`config.mk`:
```
export PLATFORM = ihp-sg13g2
export DESIGN_NAME = a0_trace_fifo
export DESIGN_NICKNAME = d
export VERILOG_FILES = /design/src/rtl/a0_trace_fifo.sv
export SDC_FILE = /design/constraint.sdc
export NUM_CORES = 1
export LEC_CHECK = 0
export BUFFER_PORTS_ARGS = -buffer_cell sg13g2_buf_1
export CELL_PAD_IN_SITES_DETAIL_PLACEMENT = 1
export CELL_PAD_IN_SITES_GLOBAL_PLACEMENT = 1
export CORE_AREA = 18 18 244 247
export DETAILED_ROUTE_END_ITERATION = 6
export DIE_AREA = 0 0 262 265
export HOLD_SLACK_MARGIN = 0.15
export PLACE_DENSITY_LB_ADDON = 0.2
export RECOVER_POWER = 50
export SYNTH_ARGS = -nofsm -noshare
export SYNTH_HDL_FRONTEND = slang
export SYNTH_SLANG_ARGS = --single-unit
```
`constraint.sdc`:
```
create_clock -name clk -period 1.9 [get_ports clk]
set_clock_uncertainty 0.1 [all_clocks]
set_input_delay 0.38 -clock clk [delete_from_list [all_inputs] [get_ports clk]]
set_output_delay 0.38 -clock clk [all_outputs]
set_load 0.005 [all_outputs]
```
`src/rtl/a0_trace_fifo.sv`:
```
// a0_trace_fifo: watches the core's a0 register and logs every change of value into a small
// FIFO that a consumer drains over a valid/ready stream. The core is never stalled; changes
// that arrive while the FIFO is full are dropped and counted.
//
// Optional feature macro: A0_TRACE_STAMP_EN
//   defined   - a free-running cycle counter is built and each entry carries its capture cycle
//   undefined - no stamp storage or counter; out_stamp is tied to 0
//
// Ports:
//   clk        in   clock, all state updates on the rising edge
//   rst        in   asynchronous active-low reset
//   a0         in   observed core a0 value
//   en         in   capture enable (0: no compare, no push)
//   out_valid  out  FIFO head is valid
//   out_ready  in   consumer accepts the head this cycle
//   out_data   out  head a0 value
//   out_stamp  out  head cycle stamp (0 when stamps are not built)
//   count      out  current occupancy
//   overflow   out  sticky: a change was dropped because the FIFO was full
//   drop_cnt   out  number of dropped changes, saturating at 255

module a0_trace_fifo #(
    parameter int unsigned DATA_WIDTH  = 32,
    parameter int unsigned DEPTH       = 8,
    parameter int unsigned STAMP_WIDTH = 16
) (
    input  logic                       clk,
    input  logic                       rst,
    input  logic [DATA_WIDTH-1:0]      a0,
    input  logic                       en,
    output logic                       out_valid,
    input  logic                       out_ready,
    output logic [DATA_WIDTH-1:0]      out_data,
    output logic [STAMP_WIDTH-1:0]     out_stamp,
    output logic [$clog2(DEPTH):0]     count,
    output logic                       overflow,
    output logic [7:0]                 drop_cnt
);

    localparam int unsigned PtrW = $clog2(DEPTH);
    localparam int unsigned CntW = PtrW + 1;

    logic [DATA_WIDTH-1:0] prev_q, prev_d;
    logic [PtrW-1:0]       wr_ptr_q, wr_ptr_d;
    logic [PtrW-1:0]       rd_ptr_q, rd_ptr_d;
    logic [CntW-1:0]       count_q, count_d;
    logic                  overflow_q, overflow_d;
    logic [7:0]            drop_q, drop_d;

    logic [DATA_WIDTH-1:0] data_mem [DEPTH];

    logic full;
    logic chg;
    logic push;
    logic pop;
    logic drop;

    assign full      = (count_q == CntW'(DEPTH));
    assign out_valid = (count_q != '0);
    assign pop       = out_valid && out_ready;
    assign chg       = en && (a0 != prev_q);
    // A pop in the same cycle frees the head, so a full FIFO can still take the new value.
    assign push      = chg && (!full || pop);
    assign drop      = chg && full && !pop;

    always_comb begin
        prev_d     = prev_q;
        wr_ptr_d   = wr_ptr_q;
        rd_ptr_d   = rd_ptr_q;
        count_d    = count_q;
        overflow_d = overflow_q;
        drop_d     = drop_q;

        // prev follows a0 even on a drop, so a held value is never retried.
        if (chg) begin
            prev_d = a0;
        end
        if (push) begin
            wr_ptr_d = wr_ptr_q + PtrW'(1);
        end
        if (pop) begin
            rd_ptr_d = rd_ptr_q + PtrW'(1);
        end
        if (drop) begin
            overflow_d = 1'b1;
            if (drop_q != 8'hff) begin
                drop_d = drop_q + 8'd1;
            end
        end

        unique case ({push, pop})
            2'b10:   count_d = count_q + CntW'(1);
            2'b01:   count_d = count_q - CntW'(1);
            default: count_d = count_q;
        endcase
    end

    always_ff @(posedge clk or negedge rst) begin
        if (!rst) begin
            prev_q     <= '0;
            wr_ptr_q   <= '0;
            rd_ptr_q   <= '0;
            count_q    <= '0;
            overflow_q <= 1'b0;
            drop_q     <= '0;
        end else begin
            prev_q     <= prev_d;
            wr_ptr_q   <= wr_ptr_d;
            rd_ptr_q   <= rd_ptr_d;
            count_q    <= count_d;
            overflow_q <= overflow_d;
            drop_q     <= drop_d;
        end
    end

    // Storage is not reset; its contents are meaningless while out_valid is low.
    always_ff @(posedge clk) begin
        if (push) begin
            data_mem[wr_ptr_q] <= a0;
        end
    end

    assign out_data = data_mem[rd_ptr_q];
    assign count    = count_q;
    assign overflow = overflow_q;
    assign drop_cnt = drop_q;

`ifdef A0_TRACE_STAMP_EN
    logic [STAMP_WIDTH-1:0] cyc_q;
    logic [STAMP_WIDTH-1:0] stamp_mem [DEPTH];

    // Free-running, independent of en; wraps naturally at 2^STAMP_WIDTH.
    always_ff @(posedge clk or negedge rst) begin
        if (!rst) begin
            cyc_q <= '0;
        end else begin
            cyc_q <= cyc_q + STAMP_WIDTH'(1);
        end
    end

    always_ff @(posedge clk) begin
        if (push) begin
            stamp_mem[wr_ptr_q] <= cyc_q;
        end
    end

    assign out_stamp = stamp_mem[rd_ptr_q];
`else
    assign out_stamp = '0;
`endif

endmodule

```
Word-level counts from Yosys, hierarchy flattened
Memory sizes are Yosys's and may differ from the RTL's. Index checks and enable logic that the tools add are counted.

Add/sub/neg operators: 5. Multiplexer cells: 3. Equality and inequality tests: 5. Reductions and logical operators: 11.

Operators by type and width (count): != test 32 bit (1); adder 8 x 1 -> 8 bit (second input constant) (1); != test 8 bit (second input constant) (1); one-hot mux 4 bit (2 select lines) (1); adder 3 x 1 -> 3 bit (second input constant) (2); logical AND 1 bit (5); adder 4 x 1 -> 4 bit (second input constant) (1); == test 4 bit (second input constant) (1); nonzero test 4 bit (1); subtractor 4 x 1 -> 4 bit (second input constant) (1); == test 2 x 1 -> 1 bit (second input constant) (1); == test 2 bit (second input constant) (1); logical NOT 1 bit (2); 2-to-1 mux 1 bit (2); AND reduction 2 bit (1); nonzero test 2 bit (1); logical OR 1 bit (1).

Bits of input ports: 36. Register bits: 51. RAM bits: 256. Memories: 1.

Memory list: data_mem (depth 8, bits a word 32, read ports 1, clocked after Yosys merged registers in 0, wr ports 1, line 50) `logic [DATA_WIDTH-1:0] data_mem [DEPTH];`.

Logic depth before layout (Yosys ltp)
Gate-level depths: netlist of the first run.

Depth in word-level cells: 6. Gate-level depth with buffers: 10.

Worst setup path before layout of the first run
No wires, ideal clock.

Path kind: input to register. From: input a0[14]. To: memory data_mem[4][10]. Path slack: 0.200 ns. Setup time: 0.122 ns. Data required time: 1.678 ns. Stages: 9. Data arrival time: 1.478 ns. Path buffers: 3. Cell sequence: buf_4 > xnor2_1 > nand4_1 > nor4_2 > a21o_1 > buf_8 > nor4_2 > buf_8 > mux2_1.

Word-level cells in the longest chain between the ends: 5.

RTL lines: from (decl) (line 29) `input logic [DATA_WIDTH-1:0] a0,`; != test 32 bit (line 61) `assign chg = en && (a0 != prev_q);`; logical AND 1 bit (line 61); logical AND 1 bit (line 63) `assign push = chg && (!full || pop);`; 2-to-1 mux 1 bit (line 118) `if (push) begin`; 2-to-1 mux 1 bit (not written as such) (line 119) `data_mem[wr_ptr_q] <= a0;`; to (decl) (line 50).

Every way passes these cells.

Final worst setup path of the first run
From: register prev_q[24]. To: memory data_mem[0][2].

Word-level cells in the longest chain between the ends: 5.

RTL lines: from (decl) (line 43) `logic [DATA_WIDTH-1:0] prev_q, prev_d;`; from (signal assigned) (line 107) `prev_q <= prev_d;`; != test 32 bit (line 61); logical AND 1 bit (line 61); logical AND 1 bit (line 63); 2-to-1 mux 1 bit (line 118); 2-to-1 mux 1 bit (not written as such) (line 119).

Every way passes these cells.

==> impl_metrics.csv, run 1 <==
group,metric,value,unit
timing,worst_pin_slew,363.8,ps
detailed_routing,vias_per_cell,5.788,
logic_synthesis,synth_top_area_share,56.33,%
logic_synthesis,ys_warn_count,1,
clocking,cts_tree,"built",
logic_synthesis,syn_area,0.02670,mm^2
critical_path,slowest_stage,"nand4_1",
floorplanning,dieArea,0.06943,mm^2
critical_path,critPathMaxFanout,7,
logic_synthesis,synth_top_flop_cell,"dfrbpq_1",
clocking,cts.sinks,307,
detailed_routing,vias,8254,
hold_path,hold_class,"flop to flop",
job,maxCapViolations,0,
power_and_ir_drop,power_leakage,1319,nW
power_and_ir_drop,peakVddDrop,13.03,mV
clocking,numCtsBuffers,48,
power_and_ir_drop,p_sw_share,21.03,%
logic_synthesis,synth_top_area_cell,"dfrbpq_1",
power_and_ir_drop,powerDensity,825.0,mW/mm^2
power_and_ir_drop,pwr-share-clk,20.2,%
detailed_routing,wl_per_cell,33.72,um
clocking,cts.reportedPaths.clkPinSlew,30,ps
grt,grt_pass1_wl,72160,um
timing,setup_ws,-27.62,ps
detailed_routing,drt-metal2-wl,26960,um
detailed_routing,routed_wirelength,48080,um
grt,grt.overflow.total,0,
floorplanning,rows,60,
grt,first_global_vias,9417,
power_and_ir_drop,power,26.60,mW
critical_path,cp-end-kind,"flop",
detailed_routing,drt-initial-drc-count,251,
placement,io_buffer_count,81,
timing,fmax,0.5188,GHz
timing,final_max_slew_viol_count,0,
logic_synthesis,ys_seq_area_share,56.33,%
timing,slew_headroom,85.49,%
critical_path,worstPathRequired,1990,ps
floorplanning,core_area,0.05117,mm^2
placement,place_hpwl,35580,um
placement,place_congestion,0.5029,
floorplanning,initial_core_util,52.18,%
critical_path,worstSetupPathType,"flop to flop",
logic_synthesis,synthTopCellsByCount,"mux2_1, dfrbpq_1, mux4_1",
logic_synthesis,ys_ff_latch,307,
detailed_routing,metal4WireLength,175,um
logic_synthesis,synth_area_leaders,"dfrbpq_1, mux2_1, mux4_1",
timing,grt_setup_unrepaired,"true",
floorplanning,die_width,262,um
critical_path,cp_data_arrival_time,2020,ps
critical_path,path_cells,"xnor2_1 > nand4_1 > nor4_2 > buf_2 > a21oi_2 > nand4_1 > buf_2 > buf_8 > mux2_1",
power_and_ir_drop,p_seq_share,51.8,%
clocking,cts.path.max_buffers,3,
power_and_ir_drop,switching_power,5.593,mW
outcome,violations,"setup timing",
final_layout,fillers,2773,
critical_path,startpoint_type,"flop",
floorplanning,die_h,265,um
timing,finalCriticalPeriod,1928,ps
timing,setup_tns,-386.0,ps
detailed_routing,drc,0,
final_layout,n_antenna_cell,0,
detailed_routing,first_pass_iters,4,
floorplanning,ios,98,
final_layout,drive_gt1_share,10.73,%
final_layout,nets,1462,
logic_synthesis,syn_inst,932,
critical_path,cpPeakStageDelay,300,ps
placement,dp.cells,1352,
clocking,insertion_delay,320,ps
detailed_routing,ant_nets,0,
logic_synthesis,ys_types,32,
final_layout,syn_to_final_growth,20.77,%
timing,setup_viol,33,
grt,grt_antenna_before_repair,0,
logic_synthesis,syn_area_per_cell,28.64,um^2
timing,fin_crit_sh,101.5,%
clocking,htree_levels,3,
logic_synthesis,synth_most_common_cell,"mux2_1",
power_and_ir_drop,pwr-share-comb,28.0,%
outcome,outcome,"finished, violations left",
grt,grt_max_degree,9,
power_and_ir_drop,p_int,21.01,mW
timing,hold_viol_final,0,
clocking,clock-root-buffer,"buf_8",
detailed_routing,wl_metal3,20940,um
floorplanning,tap_cells,0,
grt,track_usage,9.041,%
timing,drv_fanout,0,
final_layout,instances_no_fill,1426,
placement,preCtsSetupSlack,-420.8,ps
==> metrics by stage <==
stage	util [%]	hold slack (ps)	area (um^2)
final	63.01	189.0	32240
after global routing	63.01	183.5	32240
after CTS	62.13	189.6	31790
after detailed placement	57.98	187.7	29660
after global placement	57.98	184.1	29660
after floorplan	-	173.4	28660
==> critical path, delay by kind of cell (launching register included) <==
kind            cells  cell delay, ps
xor+xnor            1             200
mux                 1             160
buf+inv             3             360
flops               1             190
compound gates      1             100
simple gates        3             680
==> logic make-up after synthesis <==
| family | after synthesis | share of synthesized area, % |
|---|---|---|
| flip-flops | 307 | 56.33 |
| buffers and inverters | 118 | 7.021 |
| multiplexers | 391 | 31.36 |
| AND/OR/NAND/NOR | 61 | 2.460 |
| AO/OA/AOI/OAI | 9 | 0.3803 |
| other | 2 | 0.05437 |
| XOR/XNOR | 44 | 2.392 |
==> layout by cell type (no fill, tap or decap), types with 2 or more instances in the layout <==
cell,n
mux2_1,327
dfrbpq_1,304
tiehi,256
buf_1,193
mux4_1,64
buf_16,56
buf_8,40
xnor2_1,39
buf_4,23
buf_2,21
tielo,16
nand4_1,13
inv_1,9
nand2_1,9
nor2_1,6
nor3_1,5
nor4_2,5
xor2_1,5
and2_1,4
nor4_1,4
and3_1,3
nand2b_1,3
o21ai_1,3
dfrbpq_2,3
a21o_2,2
nor2b_1,2
a22oi_1,2
nand3_1,2
==> state kept, by name, indices dropped and copies added (netlist names) <==
register / flops
prev_q: 32
overflow: 1
data_mem: 256
drop_cnt: 8
wr_ptr_q: 3
rd_ptr_q: 3
count: 4
==> cell type report <==
class                           instances  area, um^2  area share [%]
Tie cell                              272        1974           6.123
Timing Repair Buffer                  283        3337           10.35
Sequential cell                       307       15050           46.66
Inverter                                9       48.99          0.1519
Clock buffer                           50        2072           6.427
Multi-Input combinational cell        505        9765           30.29
==> path summary, 6_finish.rpt <==
kind | slack, ps | to | startpoint | cells after the start
min in group asynchronous | 220 | overflow | rst | 1
min | 190 | drop_cnt[3] | drop_cnt[3] | 1
min reg2reg | 190 | drop_cnt[3] | drop_cnt[3] | 1
max | -30 | data_mem[0][2] | prev_q[24] | 9
max in group asynchronous | 870 | prev_q[20] | rst | 3
max reg2reg | -30 | data_mem[0][2] | prev_q[24] | 9
==> timing repair <==
action,in CTS,in global routing
hold buffers,0,0
setup buffers,5,19
pin swaps,6,11
gates resized for setup,4,34
setup endpoints to repair,122,225
==> metal layers <==
layer / part of all wire, % / vias to the layer above / track usage (%)
Metal5: 0 / - / 0
Metal4: 0.36 / 0 / 0
Metal3: 44 / 31 / 14.43
Metal2: 56 / 3821 / 22.64
Metal1: - / 4402 / -
==> power groups by stage <==
stage / Clock (mW) / Sequential [mW] / Combinational (mW)
2_1_floorplan: 0 / 13.4 / 5.57
3_3_place_gp: 0 / 13.8 / 7.15
3_5_place_dp: 0 / 13.9 / 7.27
4_1_cts: 5.41 / 13.8 / 7.34
5_1_grt: 5.65 / 14.0 / 8.07
6_report: 5.36 / 13.8 / 7.45
Power figures use the tool's default switching activity.
==> inputs of run 2 (changes only) <==
CORE_AREA = 18 18 258 261   (was 18 18 244 247)
DIE_AREA = 0 0 276 279   (was 0 0 262 265)
==> impl_metrics.csv, run 2 (same netlist as run 1, synthesis figures left out) <==
group,metric,value,unit
timing,setup_tns,0,ps
grt,first_global_vias,9371,
power_and_ir_drop,powerDensity,822.2,mW/mm^2
timing,grt_setup_unrepaired,"true",
outcome,outcome,"complete, no violations",
job,maxCapViolations,0,
floorplanning,dieArea,0.07700,mm^2
clocking,insertion_delay,310,ps
timing,hold_viol_final,0,
final_layout,largest_register_ffs,256,
detailed_routing,wl_per_cell,34.02,um
final_layout,final_common_cell,"mux2_1",
detailed_routing,vias,8174,
timing,setup_ws,31.41,ps
timing,finalCriticalPeriod,1869,ps
critical_path,cp-end-kind,"flop",
critical_path,cp_data_arrival_time,1950,ps
critical_path,critPathBufInv,5,
detailed_routing,ant_nets,0,
final_layout,nets,1451,
critical_path,worstPathRequired,1980,ps
placement,io_buffer_count,81,
detailed_routing,vias_per_cell,5.777,
clocking,cts.reportedPaths.clkPinSlew,30,ps
critical_path,startpoint_type,"flop",
critical_path,cpPeakStageDelay,210,ps
grt,grt_max_degree,9,
power_and_ir_drop,peakVddDrop,9.323,mV
timing,drv_fanout,0,
timing,slew_headroom,84.15,%
clocking,clock-root-buffer,"buf_8",
grt,track_usage,8.149,%
hold_path,hold_class,"flop to flop",
floorplanning,die_width,276,um
timing,worst_pin_slew,397.3,ps
critical_path,slowest_stage,"nor4_2",
critical_path,cpLargestDelayFamily,"buffers and inverters",
floorplanning,die_h,279,um
timing,fmax,0.5352,GHz
final_layout,instances_no_fill,1415,
critical_path,critPathMaxFanout,6,
floorplanning,ios,98,
final_layout,drive_gt1_share,11.02,%
final_layout,syn_to_final_growth,21.26,%
floorplanning,core_area,0.05794,mm^2
grt,grt_pass1_wl,72090,um
floorplanning,tap_cells,0,
clocking,hold_buffers,0,
timing,setup_viol,0,
placement,dp.cells,1346,
final_layout,regMostFlops,"data_mem",
placement,preCtsSetupSlack,-422.3,ps
timing,final_max_slew_viol_count,0,
grt,grt.overflow.total,0,
final_layout,layout_common_cells,"mux2_1, dfrbpq_1, tiehi",
power_and_ir_drop,power,26.62,mW
detailed_routing,first_pass_iters,4,
final_layout,n_antenna_cell,0,
floorplanning,initial_core_util,46.07,%
detailed_routing,routed_wirelength,48140,um
timing,fin_crit_sh,98.35,%
final_layout,fillers,3257,
clocking,numCtsBuffers,48,
placement,place_congestion,0.4824,
floorplanning,rows,64,
critical_path,ff2ff_setup_slack,30,ps
critical_path,worstSetupPathType,"flop to flop",
timing,whs,193.8,ps
detailed_routing,drt-initial-drc-count,273,
power_and_ir_drop,power_leakage,1753,nW
clocking,cts.sinks,307,
clocking,htree_levels,3,
detailed_routing,drc,0,
clocking,cts.path.max_buffers,3,
clocking,cts_tree,"built",
grt,grt_antenna_before_repair,0,
critical_path,path_cells,"xnor2_1 > buf_2 > nand4_1 > buf_4 > nor4_2 > a21oi_2 > buf_2 > nand4_1 > buf_8 > buf_1 > mux2_1",
placement,place_hpwl,36090,um
## run 2: changes by cell type in the layout (fill, tap and decap cells not counted)
cell    before  now
buf_4       23   10
buf_16      56   60
buf_1      193  179
buf_8       40   49
buf_2       21   24
## run 2: cell type report
cell class / count / area (um^2) / share of cell area (%)
Sequential cell: 307 / 15050 / 46.47
Multi-Input combinational cell: 505 / 9765 / 30.16
Timing Repair Buffer: 272 / 3467 / 10.71
Clock buffer: 50 / 2072 / 6.401
Tie cell: 272 / 1974 / 6.098
Inverter: 9 / 48.99 / 0.1513
## run 2: timing repair
item / in CTS / in global routing
gates resized for setup: 12 / 62
setup buffers: 4 / 15
endpoints found under the setup margin: 101 / 300
pin swaps: 2 / 11
cloned: 0 / 0
## run 2: final timing paths
kind	startpoint	end	cells after the start
min reg2reg	drop_cnt[3]	drop_cnt[3]	1
max in group asynchronous	rst	prev_q[29]	3
min in group asynchronous	rst	prev_q[26]	1
min	drop_cnt[3]	drop_cnt[3]	1
max	prev_q[25]	data_mem[1][18]	11
max reg2reg	prev_q[25]	data_mem[1][18]	11
## run 2: power by group
group	internal, mW	total (mW)	switching (mW)
clock	3.47	5.35	1.87
sequential	12.7	13.8	1.08
combinational	4.90	7.49	2.59
total	21.1	26.6	5.55
## run 2: metrics by stage
| step | util, % | area, um^2 |
|---|---|---|
| after CTS | 54.58 | 31630 |
| final | 55.87 | 32370 |
| after global routing | 55.87 | 32370 |
| after floorplan | - | 28660 |
| after global placement | 50.87 | 29480 |
| after detailed placement | 50.87 | 29480 |
## run 2: layer usage
metal   wire (um)  up-vias  share of wire [%]  GRT usage (%)
Metal3      22170       54                 46          13.72
Metal1          -     4372                  -              -
Metal2      25500     3748                 53          19.43
Metal4        475        0               0.99        0.05080
Metal5          0        -                  0              0
